## src/rtl/mem_arbiter.sv

```systemverilog
// mem_arbiter -- shares the single-port test_memory between the riscV
// instruction-fetch port (IF) and the load/store data port (D).
//
// One access is outstanding at a time. A pending request is granted
// combinationally in an IDLE cycle: the memory strobe, address and write data
// are driven in that same cycle. The access completes exactly MEM_LAT cycles
// later with a one-cycle rvalid pulse on the owning port.
//
// Parameters:
//   AW      memory word-address width driven to test_memory
//   DW      data width
//   MEM_LAT cycles from mem_rden to valid mem_readout (1..7)
//
// Ports:
//   Clk, Reset_n                          clock, asynchronous active-low reset
//   if_req/if_addr -> if_gnt              IF read request / grant
//   if_rvalid/if_rdata/if_err             IF completion, data, range error
//   d_req/d_we/d_addr/d_wdata -> d_gnt    data request / grant
//   d_rvalid/d_rdata/d_err                data completion, data, range error
//   mem_address/mem_data/mem_rden/mem_wren  towards test_memory
//   mem_readout                           read data from test_memory
//
// Optional feature (macro MEM_ARB_ROUND_ROBIN_EN): when defined, a tie is
// resolved in favour of the port that did not own the previous access.
// When undefined, D always wins a tie.

module mem_arbiter #(
    parameter int AW      = 10,
    parameter int DW      = 32,
    parameter int MEM_LAT = 1
) (
    input  logic          Clk,
    input  logic          Reset_n,
    input  logic          if_req,
    input  logic [31:0]   if_addr,
    output logic          if_gnt,
    output logic          if_rvalid,
    output logic [DW-1:0] if_rdata,
    output logic          if_err,
    input  logic          d_req,
    input  logic          d_we,
    input  logic [31:0]   d_addr,
    input  logic [DW-1:0] d_wdata,
    output logic          d_gnt,
    output logic          d_rvalid,
    output logic [DW-1:0] d_rdata,
    output logic          d_err,
    output logic [AW-1:0] mem_address,
    output logic [DW-1:0] mem_data,
    output logic          mem_rden,
    output logic          mem_wren,
    input  logic [DW-1:0] mem_readout
);

    typedef enum logic [0:0] {ST_IDLE = 1'b0, ST_WAIT = 1'b1} state_t;

    localparam logic       OWN_IF = 1'b0;
    localparam logic       OWN_D  = 1'b1;
    localparam logic [2:0] LAT_C  = 3'(MEM_LAT);

    // Any address bit above the memory word-address range marks the access bad.
    function automatic logic addr_oor(input logic [31:0] a);
        return |(a >> AW);
    endfunction

    state_t        state_r, state_nxt_s;
    logic [2:0]    cnt_r;
    logic          owner_r, we_r, oor_r, rdok_r;
    logic [AW-1:0] addr_r;
    logic          if_rvalid_r, d_rvalid_r, if_err_r, d_err_r;
    logic [DW-1:0] if_rdata_r, d_rdata_r, if_rdata_s, d_rdata_s;
    logic          req_any_s, pick_d_s, sel_we_s, sel_oor_s, grant_s;
    logic [31:0]   sel_addr_s;
    logic          done_nxt_s, done_own_s, done_err_s, done_rdok_s;

`ifdef MEM_ARB_ROUND_ROBIN_EN
    logic          last_owner_r;
`endif

    // Arbitration: choose the winning port and its access attributes.
    always_comb begin
        req_any_s = if_req | d_req;
`ifdef MEM_ARB_ROUND_ROBIN_EN
        pick_d_s  = d_req & (~if_req | (last_owner_r == OWN_IF));
`else
        pick_d_s  = d_req;
`endif
        sel_addr_s = pick_d_s ? d_addr : if_addr;
        sel_we_s   = pick_d_s & d_we;
        sel_oor_s  = addr_oor(sel_addr_s);
    end

    // FSM state register.
    always_ff @(posedge Clk or negedge Reset_n) begin
        if (!Reset_n) begin
            state_r <= ST_IDLE;
        end else begin
            state_r <= state_nxt_s;
        end
    end

    // FSM next-state logic.
    always_comb begin
        state_nxt_s = state_r;
        case (state_r)
            ST_IDLE: begin
                if (grant_s) state_nxt_s = ST_WAIT;
                else         state_nxt_s = ST_IDLE;
            end
            ST_WAIT: begin
                if (cnt_r == LAT_C) state_nxt_s = ST_IDLE;
                else                state_nxt_s = ST_WAIT;
            end
            default: state_nxt_s = ST_IDLE;
        endcase
    end

    // FSM outputs: grant-cycle memory strobes plus the "completes next cycle" decode.
    always_comb begin
        grant_s     = 1'b0;
        if_gnt      = 1'b0;
        d_gnt       = 1'b0;
        mem_rden    = 1'b0;
        mem_wren    = 1'b0;
        mem_data    = {DW{1'b0}};
        mem_address = addr_r;
        done_nxt_s  = 1'b0;
        done_own_s  = owner_r;
        done_err_s  = oor_r;
        done_rdok_s = ~we_r & ~oor_r;
        case (state_r)
            ST_IDLE: begin
                // Reset_n gates the grant so outputs are quiet while reset is held.
                if (req_any_s && Reset_n) begin
                    grant_s     = 1'b1;
                    if_gnt      = ~pick_d_s;
                    d_gnt       = pick_d_s;
                    mem_address = sel_addr_s[AW-1:0];
                    mem_rden    = ~sel_we_s & ~sel_oor_s;
                    mem_wren    = sel_we_s & ~sel_oor_s;
                    mem_data    = sel_we_s ? d_wdata : {DW{1'b0}};
                    done_nxt_s  = (LAT_C == 3'd1);
                    done_own_s  = pick_d_s;
                    done_err_s  = sel_oor_s;
                    done_rdok_s = ~sel_we_s & ~sel_oor_s;
                end else begin
                    grant_s = 1'b0;
                end
            end
            ST_WAIT: begin
                done_nxt_s = ((cnt_r + 3'd1) == LAT_C);
            end
            default: begin
                done_nxt_s = 1'b0;
            end
        endcase
    end

    // Latency counter: 1 on the first WAIT cycle, completion when it reaches MEM_LAT.
    always_ff @(posedge Clk or negedge Reset_n) begin
        if (!Reset_n) begin
            cnt_r <= 3'd0;
        end else begin
            case (state_r)
                ST_IDLE: cnt_r <= grant_s ? 3'd1 : 3'd0;
                ST_WAIT: cnt_r <= (cnt_r == LAT_C) ? 3'd0 : cnt_r + 3'd1;
                default: cnt_r <= 3'd0;
            endcase
        end
    end

    // Access attributes latched in the grant cycle.
    always_ff @(posedge Clk or negedge Reset_n) begin
        if (!Reset_n) begin
            owner_r <= OWN_IF;
            we_r    <= 1'b0;
            oor_r   <= 1'b0;
            addr_r  <= {AW{1'b0}};
        end else if (grant_s) begin
            owner_r <= pick_d_s;
            we_r    <= sel_we_s;
            oor_r   <= sel_oor_s;
            addr_r  <= sel_addr_s[AW-1:0];
        end else begin
            owner_r <= owner_r;
            we_r    <= we_r;
            oor_r   <= oor_r;
            addr_r  <= addr_r;
        end
    end

`ifdef MEM_ARB_ROUND_ROBIN_EN
    // Last owner, starting at IF so that D wins the first tie.
    always_ff @(posedge Clk or negedge Reset_n) begin
        if (!Reset_n) begin
            last_owner_r <= OWN_IF;
        end else if (grant_s) begin
            last_owner_r <= pick_d_s;
        end else begin
            last_owner_r <= last_owner_r;
        end
    end
`endif

    // Completion strobes and error flags, registered one cycle ahead of use.
    always_ff @(posedge Clk or negedge Reset_n) begin
        if (!Reset_n) begin
            if_rvalid_r <= 1'b0;
            d_rvalid_r  <= 1'b0;
            rdok_r      <= 1'b0;
            if_err_r    <= 1'b0;
            d_err_r     <= 1'b0;
        end else begin
            if_rvalid_r <= done_nxt_s & (done_own_s == OWN_IF);
            d_rvalid_r  <= done_nxt_s & (done_own_s == OWN_D);
            rdok_r      <= done_nxt_s & done_rdok_s;
            if_err_r    <= (done_nxt_s && done_own_s == OWN_IF) ? done_err_s : if_err_r;
            d_err_r     <= (done_nxt_s && done_own_s == OWN_D)  ? done_err_s : d_err_r;
        end
    end

    // Readout is only valid in the completion cycle, so pass it through then and
    // keep a copy so rdata holds after rvalid drops.
    always_comb begin
        if (if_rvalid_r) if_rdata_s = rdok_r ? mem_readout : {DW{1'b0}};
        else             if_rdata_s = if_rdata_r;
        if (d_rvalid_r)  d_rdata_s  = rdok_r ? mem_readout : {DW{1'b0}};
        else             d_rdata_s  = d_rdata_r;
    end

    // Read-data hold registers.
    always_ff @(posedge Clk or negedge Reset_n) begin
        if (!Reset_n) begin
            if_rdata_r <= {DW{1'b0}};
            d_rdata_r  <= {DW{1'b0}};
        end else begin
            if_rdata_r <= if_rdata_s;
            d_rdata_r  <= d_rdata_s;
        end
    end

    assign if_rvalid = if_rvalid_r;
    assign d_rvalid  = d_rvalid_r;
    assign if_err    = if_err_r;
    assign d_err     = d_err_r;
    assign if_rdata  = if_rdata_s;
    assign d_rdata   = d_rdata_s;

endmodule

```

## config.mk

```make
export PLATFORM = ihp-sg13g2
export DESIGN_NAME = mem_arbiter
export DESIGN_NICKNAME = d
export VERILOG_FILES = /design/src/rtl/mem_arbiter.sv
export SDC_FILE = /design/constraint.sdc
export NUM_CORES = 1
export LEC_CHECK = 0
export BUFFER_PORTS_ARGS = -buffer_cell sg13g2_buf_2
export CORE_MARGIN = 20
export CORE_UTILIZATION = 49
export DETAILED_ROUTE_END_ITERATION = 6
export PLACE_DENSITY = 0.89
export SYNTH_ARGS = -nofsm -noshare
export SYNTH_HDL_FRONTEND = slang
export SYNTH_SLANG_ARGS = --single-unit
```

## constraint.sdc

```tcl
create_clock -name Clk -period 2.4 [get_ports Clk]
set_input_delay 0.72 -clock Clk [delete_from_list [all_inputs] [get_ports Clk]]
set_output_delay 0.72 -clock Clk [all_outputs]
set_load 0.03 [all_outputs]
```

# Yosys cells after proc, flatten, opt, wreduce, memory -nomap -nowiden
# Index checks and enable logic that the tools add are counted.
[word_totals]
register_bits = 86
latch_bits = 0
ramBits = 0
mem_bits_ro = 0
in_bits = 133
wordCells = 67
mem_count = 0
[classes]
n_addsub = 1
n_mul = 0
n_div = 0
magnitude_cmp = 0
n_eq_ne = 2
shift = 0
muxes = 32
n_bitwise = 15
reduce_logical = 4
[ops]
columns = ["op", "n"]
rows = [
  ["$mux W32", 7],
  ["$reduce_or A22 Y1", 1],
  ["$mux W10", 2],
  ["$mux W1", 19],
  ["$and A1 B1 Y1", 7],
  ["$not A1 Y1", 7],
  ["$eq A3 B1 Y1 const B", 2],
  ["$pmux W3 S2", 1],
  ["$pmux W1 S2", 2],
  ["$add A3 B1 Y3 const B", 1],
  ["$logic_and A1 B1 Y1", 3],
  ["$mux W3", 1],
  ["$or A1 B1 Y1", 1],
]

# Longest topological paths before layout
# Gate-level depths: netlist of the first run.
[logic_depth]
word_depth = 7
ltp_mapped = 6

# Worst setup path after synthesis of the first run
# Ideal clock, no wire load.
[synth_timing]
path_kind = "in2out"
from = "input port d_addr[16]"
to = "output port mem_rden"
t_arrival_ns = 1.507
required_time_ns = 1.680
path_slack_ns = 0.173
path_stages = 6
path_buffers = 1
cell_sequence = "or4_1 > nor4_2 > nand4_1 > and2_1 > buf_2 > nor2_1"
[synth_via]
elab_chain_len = 6
[synth_rtl]
columns = ["item", "line", "text"]
rows = [
  ["from (decl)", "42", "input logic [31:0] d_addr,"],
  ["$mux W32", "88", "sel_addr_s = pick_d_s ? d_addr : if_addr;"],
  ["$reduce_or A22 Y1", "63", "return |(a >> AW);"],
  ["$not A1 Y1", "139", "mem_rden = ~sel_we_s & ~sel_oor_s;"],
  ["$and A1 B1 Y1", "139", ""],
  ["$mux W1", "134", "if (req_any_s && Reset_n) begin"],
  ["$mux W1", "131", "case (state_r)"],
  ["to (decl)", "50", "output logic mem_rden,"],
]
# Every way passes these cells.

# Worst setup path in the final report of the first run
[layout_timing]
from = "input port d_addr[10]"
to = "output port mem_wren"
[layout_via]
elab_chain_len = 6
[layout_rtl]
columns = ["item", "line", "text"]
rows = [
  ["$mux W32", "88", ""],
  ["$reduce_or A22 Y1", "63", ""],
  ["$not A1 Y1", "140", "mem_wren = sel_we_s & ~sel_oor_s;"],
  ["$and A1 B1 Y1", "140", ""],
  ["$mux W1", "134", ""],
  ["$mux W1", "131", ""],
  ["to (decl)", "51", "output logic mem_wren,"],
]
# Every way passes these cells.

==> out/summary.txt, run 1 <==
Status -> finished with violations
Failing checks -> max-fanout violations
Final Hold Viols -> 0
GP Congestion -> 0.712
Clock latency on the worst-skew pair -> 330 ps
Area delta synth->final -> 40.5%
WL final -> 20.1 mm
Register area share after synthesis -> 60.3%
Slew Viols, Final -> 0
CTS tree -> done
Yosys top cell area share -> 60.3%
Startpoint Class -> input pin
Vias in the first global route -> 3678
Reg-to-reg slack, setup -> 1080 ps
Metal4 WL -> 626 um
Routed vias -> 3409
Ys Warns -> 1
Setup Crit Path Kind -> in2out
CP Data Required Time -> 1680 ps
Congestion Overflow GR -> 0
Setup Fix Bufs, Post-CTS -> 0
Cell mode on critical path -> buf_2
Relative slew margins -> 89.9%
Port Buf Inserts -> 246
Syn avg cell area -> 22.0 um2
CP max stage delay -> 210 ps
Metal2 wire length -> 9.11 mm
Worst Setup End Kind -> primary output
Leak pwr -> 312 nW
Share of cells above drive strength 1 -> 45.2%
R2R cell count -> 7
Netlist cell types -> 27
Max-fanout violation count -> 1
Most frequent cell after synthesis -> dfrbpq_1
Post_cts resized -> 0
CP Max Fanout -> 6
Gr usage total -> 10.5%
Skew final -> 4.26 ps
Largest net degree at the start of global routing -> 17
Synthesized cell area -> 0.00699 mm2
Sink Count -> 86
Setup TNS -> 0 ps
Clk slew on worst S/H paths -> 30 ps
Initial DRC Count -> 141
Critical Path End -> mem_wren
Finish-stage setup viols -> 0
Final min period -> 2340 ps
Die area -> 0.0254 mm2
Post-synthesis mux area share -> 17.4%
Routed vias/inst -> 5.61
RSZ-0062 raised after global routing -> false
Compound-cell area share of the yosys netlist -> 4.20%
Reg2Reg Launch Point -> state_r
Residual DRC -> 0
# Taps -> 0
Initial Utilization -> 51.7%
Cell Chain, Critical Path -> buf_2 > or4_1 > nor4_1 > nand4_1 > and2_1 > nor2b_1 > buf_2
Largest cells by area after synthesis -> dfrbpq_1 60%, mux2_1 17%, and2_1 8.7%
Final ANT Viol Nets -> 0
Slowest stage cell, crit path -> or4_1
Max Freq -> 428 MHz
Syn nets -> 451
# diodes -> 0
Synth Register Bits -> 86
Initial antenna violation count -> 0
Pwr Density -> 404 mW/mm2
Max_cap viols -> 0
CTS max path bufs -> 2
Ports -> 247
Final period util -> 97.4%
Critical Path Source -> d_addr[10]
Worst Path Arrival -> 1620 ps
Worst IR Drop VDD -> 5.10 mV
H-tree levels -> 4
Setup ws final -> 62.4 ps
HP Start -> we_r
Routed len/inst -> 33.1 um
Simple-gate share of the synthesized area -> 15.2%
FILL cells -> 575
First-pass detailed-route iteration total -> 4
Setup WS pre-CTS -> 38.8 ps
DP HPWL -> 17.2 mm
Die Y-Extent -> 159 um
Die width -> 159 um
Xor and xnor area share after synthesis -> 0.416%
Worst-margin pin slew -> 253 ps
Min-delay worst type -> reg2reg
Top cell type by total area after synthesis -> dfrbpq_1
Ys flop type -> dfrbpq_1
CTS buffer count -> 17
Global-route wire length before repair -> 29.3 mm
Hold Buf Count CTS -> 0
Worst r2r dst -> d_err
Synth top cells by count -> 86 x dfrbpq_1, 67 x and2_1, 67 x mux2_1
Largest family of logic cells by synthesized area -> multiplexers
Nets -> 733
Row Count -> 30
Cells after synthesis -> 318
Metal3 wire len -> 10.4 mm
CTS root buf -> buf_4
Core area -> 0.0135 mm2
[sequential cells by signal, indices dropped and copies added (netlist names), 3 cells and up]
name	cells
if_rdata_r	32
d_rdata_r	32
cnt_r	3
addr_r	10
[power by group]
part	internal, mW	switching (mW)	total (mW)
Clock	0.515	0.359	0.873
Combinational	0.442	0.458	0.900
Sequential	2.13	0.0603	2.19
Total	3.08	0.877	3.96
[kinds of logic (layout without fill, tap and decap cells)]
family                    after synthesis  count (layout)
and+or+nand+nor                       112             112
buffers and inverters                  23             313
AOI/OAI and AO/OA                      28              28
xor gates and xnor gates                2               2
DFF                                    86              86
muxes                                  67              67
[area by class of cell]
class / instances / area [um2] / share of cell area (%)
multi-input cells: 209 / 2600 / 26.5
repair buffers: 284 / 2540 / 25.9
flip-flops and latches: 86 / 4210 / 42.9
inverters: 2 / 12.7 / 0.129
clock buffers: 17 / 392 / 3.99
clock inverters: 10 / 54.4 / 0.555
[critical path: cells and delay by family]
kind | cells | cell delay, ps
buffers and inverters | 2 | 200
and+or+nand+nor | 5 | 700
[how the worst min path moves through the flow]
stage	endpoint	slack (ps)	cells after the start
4_1_cts	we_r	320	1
5_1_grt	d_rdata_r[21]	330	1
3_5_place_dp	we_r	310	1
2_1_floorplan	owner_r	290	2
3_3_place_gp	we_r	300	1
6_report	we_r	310	1
[layer usage]
layer   track usage, %  share of wire [%]  vias to the layer above
Metal1               -                  -                     1747
Metal2            23.3                 45                     1578
Metal3            18.5                 52                       84
Metal4           0.801                3.1                        0
Metal5               0                  0                        -
[per-stage QoR]
stage	instances	instance area, um2	power (mW)	util [%]	hold WS [ps]
2_1_floorplan	318	6990	2.78	-	288
3_3_place_gp	581	9360	3.08	69.3	300
3_5_place_dp	581	9360	3.10	69.3	306
4_1_cts	608	9810	3.97	72.6	316
5_1_grt	608	9810	4.09	72.7	331
6_report	608	9810	3.96	72.7	313
[layout by cell type (no fill, tap or decap)]
cell      instances
nand4_1           1
nor2b_2           1
nand3_1           2
nor2b_1           1
buf_1            31
nor4_2            1
inv_2             1
nand2b_1         14
or4_1             3
nand2b_2          1
nand2_1           5
a221oi_1          2
xnor2_1           2
nor2_1            4
and2_1           67
buf_2           251
mux2_1           67
or2_1             1
buf_8            17
and4_1            1
nor2_2            1
inv_1            11
dfrbpq_1         86
o21ai_1          13
a22oi_1          10
a21o_1            3
nor4_1            8
nor3_1            1
buf_4             2
(Power assumes the default switching activity.)
==> run 2, diff against run 1 <==
--- a/config.mk
+++ b/config.mk
@@ -7,9 +7,9 @@
 export LEC_CHECK = 0
 export BUFFER_PORTS_ARGS = -buffer_cell sg13g2_buf_2
 export CORE_MARGIN = 20
-export CORE_UTILIZATION = 49
+export CORE_UTILIZATION = 45
 export DETAILED_ROUTE_END_ITERATION = 6
-export PLACE_DENSITY = 0.89
+export PLACE_DENSITY = 0.82
 export SYNTH_ARGS = -nofsm -noshare
 export SYNTH_HDL_FRONTEND = slang
 export SYNTH_SLANG_ARGS = --single-unit
==> constraint.sdc (replaced) <==
create_clock -name Clk -period 2.2 [get_ports Clk]
set_input_delay 0.66 -clock Clk [delete_from_list [all_inputs] [get_ports Clk]]
set_output_delay 0.66 -clock Clk [all_outputs]
set_load 0.03 [all_outputs]
==> run 2 against run 1 <==
- global-route usage decreased by 0.75 points
- highest routed layer is now Metal5
- the run still ends with max-fanout violations unresolved
- worst hold slack improved by 7.7 ps
- core utilization decreased by 6.5 points
- critical path type unchanged
- via count decreased by 0.47%
- combinational power increased by 10%
- sequential power increased by 9.1%
- setup slack got worse by 25 ps
- critical path depth unchanged
- routed wire length decreased by 2.3%
==> out/summary.txt, run 2 (synthesis gave the netlist of run 1 again) <==
Delay-heaviest family, CP -> simple AND/OR/NAND/NOR gates
Cell mode on critical path -> buf_2
GR Util Metal3 -> 17.3%
Routed len/inst -> 31.6 um
Final Hold Viols -> 0
CTS buffer count -> 17
Initial antenna violation count -> 0
Worst Setup End Kind -> primary output
Clock latency on the worst-skew pair -> 340 ps
Clk slew on worst S/H paths -> 30 ps
Share of cells above drive strength 1 -> 44.8%
Worst-margin pin slew -> 243 ps
Die area -> 0.0271 mm2
R2R cell count -> 6
Max Freq -> 462 MHz
Setup ws final -> 37.8 ps
Gate power share -> 22.8%
Finish-stage setup viols -> 0
Status -> finished with violations
Max_cap viols -> 0
Skew final -> 9.10 ps
CTS tree -> done
HP Start -> d_rdata_r[24]
Routed vias -> 3393
Reg2Reg Launch Point -> state_r
Final min period -> 2160 ps
Clock share of power -> 22.1%
H-tree levels -> 4
Nets -> 746
Final ANT Viol Nets -> 0
Sink Count -> 86
Switching power -> 0.959 mW
Row Count -> 32
P_int -> 3.37 mW
Fin util -> 66.2%
Min-delay worst type -> reg2reg
CP max stage delay -> 210 ps
Failing checks -> max-fanout violations
Setup WS pre-CTS -> -4.65 ps
Global-route wire length before repair -> 28.6 mm
Worst r2r dst -> if_err
Top flop regs -> d_rdata_r (32), if_rdata_r (32), addr_r (10)
Metal2 wire length -> 9.34 mm
Hold Buf Count CTS -> 0
GRT busiest layer -> Metal2
Port Buf Inserts -> 246
Worst IR Drop VDD -> 6.74 mV
Pwr Density -> 435 mW/mm2
# diodes -> 0
CP Max Fanout -> 3
Routed vias/inst -> 5.46
Setup TNS -> 0 ps
Die Y-Extent -> 165 um
Commonest cells after routing, fill and taps aside -> 250 x buf_2, 86 x dfrbpq_1, 67 x mux2_1
Most common cell after layout, fill and taps aside -> buf_2
Worst Hold Depth -> 1
Worst Path Arrival -> 1500 ps
Gr usage total -> 9.77%
Metal4 WL -> 473 um
Startpoint Class -> input pin
Metal2 Usage GRT -> 21.8%
FILL cells -> 719
Ports -> 247
Reg power frac -> 55.1%
Hold EP -> d_rdata_r[24]
CTS max path bufs -> 2
CTS root buf -> buf_4
Residual DRC -> 0
Largest net degree at the start of global routing -> 17
Die width -> 165 um
Initial DRC Count -> 158
Reg-to-reg slack, setup -> 930 ps
Switch share -> 22.1%
First-pass detailed-route iteration total -> 4
CP Data Required Time -> 1540 ps
Max-fanout violation count -> 1
DP HPWL -> 16.6 mm
CP bufs+invs -> 2
GP Congestion -> 0.685
Slew Viols, Final -> 0
Cell Chain, Critical Path -> buf_2 > or4_1 > nor4_1 > nand4_1 > and2_2 > nor2_1 > buf_2
Core area -> 0.0150 mm2
Setup Crit Path Kind -> in2out
Leak pwr -> 395 nW
Relative slew margins -> 90.3%
Slowest stage cell, crit path -> or4_1
Metal3 wire len -> 9.82 mm
Area delta synth->final -> 42.5%
WL final -> 19.7 mm
Final std cells w/o fill -> 621
Metal4 usage -> 0.544%
Vias in the first global route -> 3807
Inst Count DP -> 593
Initial Utilization -> 46.5%
# Taps -> 0
Final period util -> 98.3%
Congestion Overflow GR -> 0
## run 2: cell types whose count changed in the layout (fill, tap and decap cells not counted), moves of 2 or more
cell,delta
nor4_1,-2
nor4_2,+2
buf_8,+2
buf_1,+13
## run 2: power groups by stage
stage | logic (mW) | registers, mW | clock network [mW]
after global placement | 0.969 | 2.41 | 0
final | 0.990 | 2.39 | 0.956
after detailed placement | 0.988 | 2.41 | 0
after floorplan | 0.629 | 2.40 | 0
after CTS | 0.991 | 2.39 | 0.969
after global routing | 1.05 | 2.40 | 1.03
## run 2: worst max path at each step
stage	start	endpoint	slack (ps)	cells past startpoint
floorplan	d_addr[16]	mem_rden	90	6
global placement	d_req	mem_rden	10	7
detailed placement	d_req	mem_rden	-5	7
CTS	d_req	mem_data[26]	30	7
global route	d_addr[10]	mem_rden	-2	7
finish	d_addr[15]	mem_rden	40	7
## run 2: layout make-up
type	count	area (um2)	area share (%)
sequential	86	4210	42.3
timing repair buffer	297	2660	26.7
clock inverter	10	54.4	0.547
inverter	2	10.9	0.109
multi-input combinational	209	2630	26.4
clock buffer	17	392	3.94
## run 2: repair_timing
item                       in CTS  in global routing
resized for setup               1                  6
setup buffers                   0                  1
pin swaps                       0                  2
setup endpoints to repair       1                 17
## run 2: stage by stage
stage | area [um2] | hold slack [ps] | total power, mW
CTS | 9930 | 324 | 4.35
global route | 9960 | 333 | 4.48
global placement | 9470 | 298 | 3.38
finish | 9960 | 320 | 4.33
detailed placement | 9470 | 313 | 3.40
floorplan | 6990 | 288 | 3.03
## run 2: worst register-to-register path, stage delays in order (launching register included)
cell and delay (ps):
dfrbpq_1 210, nor2b_2 90, nand2b_2 130, buf_1 170, a221oi_1 230, mux2_1 210
a21o_1 110
## run 2: per-layer routing
metal   share of wire [%]  up-vias
Metal3                 50       63
Metal2                 48     1553
Metal4                2.4        3
Metal5               0.12        -
Metal1                  -     1774
==> run 3, diff against run 2 <==
--- a/config.mk
+++ b/config.mk
@@ -5,11 +5,13 @@
 export SDC_FILE = /design/constraint.sdc
 export NUM_CORES = 1
 export LEC_CHECK = 0
+export ABC_AREA = 1
 export BUFFER_PORTS_ARGS = -buffer_cell sg13g2_buf_2
+export CAP_MARGIN = 10
 export CORE_MARGIN = 20
-export CORE_UTILIZATION = 45
+export CORE_UTILIZATION = 46
 export DETAILED_ROUTE_END_ITERATION = 6
-export PLACE_DENSITY = 0.82
+export PLACE_DENSITY = 0.83
 export SYNTH_ARGS = -nofsm -noshare
 export SYNTH_HDL_FRONTEND = slang
 export SYNTH_SLANG_ARGS = --single-unit
==> run 3 against run 2 <==
- cell area up 2.4%
- power down 2.8%
- die area about the same
- critical path type unchanged
- clock-buffer cell count unchanged
- core utilization up 1.6 points
- first-iteration DRC count up 17%
- worst hold slack worse by 22 ps
- the flow still finishes with violations (max-fanout violations)
- clock power about the same
- setup slack worse by 2.7 ps
- synthesized cell count up 42%
- sequential share of layout area down 0.99 points
- combinational power down 12%
==> out/summary.txt, run 3 <==
Worst IR Drop VDD -> 4.68 mV
Reg power frac -> 56.7%
Worst Setup End Kind -> primary output
Nets -> 895
Gr usage total -> 10.4%
Commonest cells after routing, fill and taps aside -> 248 x buf_2, 92 x inv_1, 86 x dfrbpq_1
Routed vias/inst -> 5.34
Initial Utilization -> 47.5%
Syn avg cell area -> 15.8 um2
Failing checks -> max-fanout violations
Status -> finished with violations
P_int -> 3.19 mW
Ys flop type -> dfrbpq_1
WL final -> 21.1 mm
Share of cells above drive strength 1 -> 36.5%
CP Max Fanout -> 6
Final period util -> 98.4%
# Taps -> 0
Global-route wire length before repair -> 30.7 mm
Register area share after synthesis -> 59.0%
Leak pwr -> 373 nW
Sink Count -> 86
Startpoint Class -> input pin
Clock share of power -> 22.7%
Routed vias -> 4111
Port Buf Inserts -> 246
Worst-margin pin slew -> 262 ps
Die Y-Extent -> 165 um
Top flop regs -> d_rdata_r (32), if_rdata_r (32), addr_r (10)
FILL cells -> 759
Worst Hold Margin -> 298 ps
Final min period -> 2160 ps
Worst Hold Depth -> 2
Clk slew on worst S/H paths -> 40 ps
Vias in the first global route -> 4173
Critical Path Source -> d_req
H-tree levels -> 4
Metal4 WL -> 721 um
Congestion Overflow GR -> 0
Routed len/inst -> 27.4 um
Reg2Reg Launch Point -> state_r
Setup ws final -> 35.1 ps
Final Hold Viols -> 0
GP Congestion -> 0.713
Ys Warns -> 1
Min-delay worst type -> reg2reg
Cells after synthesis -> 453
Reg-to-reg slack, setup -> 1090 ps
Switch share -> 24.2%
Max_cap viols -> 0
Synthesized cell area -> 0.00715 mm2
Metal3 wire len -> 9.71 mm
Initial antenna violation count -> 0
Die width -> 165 um
Synth top cells by count -> 86 x dfrbpq_1, 83 x inv_1, 79 x o21ai_1
Row Count -> 32
Synth Register Bits -> 86
Worst r2r dst -> if_err
Switching power -> 1.02 mW
R2R cell count -> 10
Gate power share -> 20.6%
First-pass detailed-route iteration total -> 4
Core area -> 0.0150 mm2
Die area -> 0.0271 mm2
CTS buffer count -> 17
Setup WS pre-CTS -> 15.6 ps
Largest net degree at the start of global routing -> 17
Clock latency on the worst-skew pair -> 330 ps
Residual DRC -> 0
Max-fanout violation count -> 1
Hold EP -> if_rdata_r[11]
Ports -> 247
Syn nets -> 586
Most common cell after layout, fill and taps aside -> buf_2
HP Start -> if_rdata_r[11]
Area delta synth->final -> 42.7%
Skew final -> 4.27 ps
Most frequent cell after synthesis -> dfrbpq_1
CP Data Required Time -> 1540 ps
Slew Viols, Final -> 0
CTS tree -> done
Yosys top cell area share -> 59.0%
Max Freq -> 462 MHz
Largest cells by area after synthesis -> dfrbpq_1 59%, o21ai_1 10%, nand3_1 8.9%
DP HPWL -> 18.1 mm
Finish-stage setup viols -> 0
Setup Crit Path Kind -> in2out
Netlist cell types -> 17
CTS root buf -> buf_4
Worst Path Arrival -> 1500 ps
Initial DRC Count -> 185
Final ANT Viol Nets -> 0
Metal2 wire length -> 10.7 mm
Relative slew margins -> 89.5%
Top cell type by total area after synthesis -> dfrbpq_1
Pwr Density -> 413 mW/mm2
CTS max path bufs -> 2
# diodes -> 0
## run 3: layer usage
metal,GRT usage (%),vias up,part of all wire [%]
Metal5,0,-,0
Metal4,0.153,0,3.4
Metal3,17.0,116,46
Metal2,25.5,1852,51
Metal1,-,2143,-
## run 3: cell type report
cell class / count / area, um2 / area share (%)
flip-flops and latches: 86 / 4210 / 41.3
repair buffers: 316 / 2780 / 27.3
multi-input cells: 256 / 2280 / 22.3
inverters: 85 / 475 / 4.66
clock buffers: 17 / 392 / 3.84
clock inverters: 10 / 54.4 / 0.534
## run 3: metrics by stage
step	utilization (%)	setup TNS, ps	power [mW]	cell area (um2)	instances
2_1_floorplan	-	0	2.86	7150	453
3_3_place_gp	64.2	0	3.22	9660	734
3_5_place_dp	64.2	0	3.26	9660	734
4_1_cts	67.2	0	4.22	10100	761
5_1_grt	67.8	-97.6	4.38	10200	770
6_report	67.8	0	4.21	10200	770
## run 3: worst max path at each step
stage and endpoint:
2_1_floorplan mem_address[0], 3_3_place_gp mem_address[6], 3_5_place_dp mem_address[0], 4_1_cts mem_address[0], 5_1_grt mem_data[12], 6_report mem_data[10]
## run 3: cell families (layout without fill, tap and decap cells)
kind of cell,Yosys count,in the layout,synth area share (%)
compound gates,93,93,12.2
buf+inv,111,428,9.27
flops,86,86,59.0
simple gates,163,163,19.6
## run 3: timing repair
item | 4_1_cts | 5_1_grt
setup endpoints to repair | 0 | 25
hold buffers | 0 | 0
gates resized for setup | 0 | 3
setup buffers | 0 | 9
## run 3: worst max-delay path, stage by stage
cell and delay (ps):
buf_2 80, inv_1 80, nor2_2 130, nand2_2 110, buf_1 90, buf_1 90, nor2b_1 120, buf_2 160
## run 3: power by group through the flow
stage	combinational [mW]	clock, mW	sequential, mW
after detailed placement	0.845	0	2.41
final	0.869	0.954	2.39
after global placement	0.811	0	2.41
after global routing	0.944	1.04	2.40
after floorplan	0.447	0	2.42
after CTS	0.845	0.982	2.39
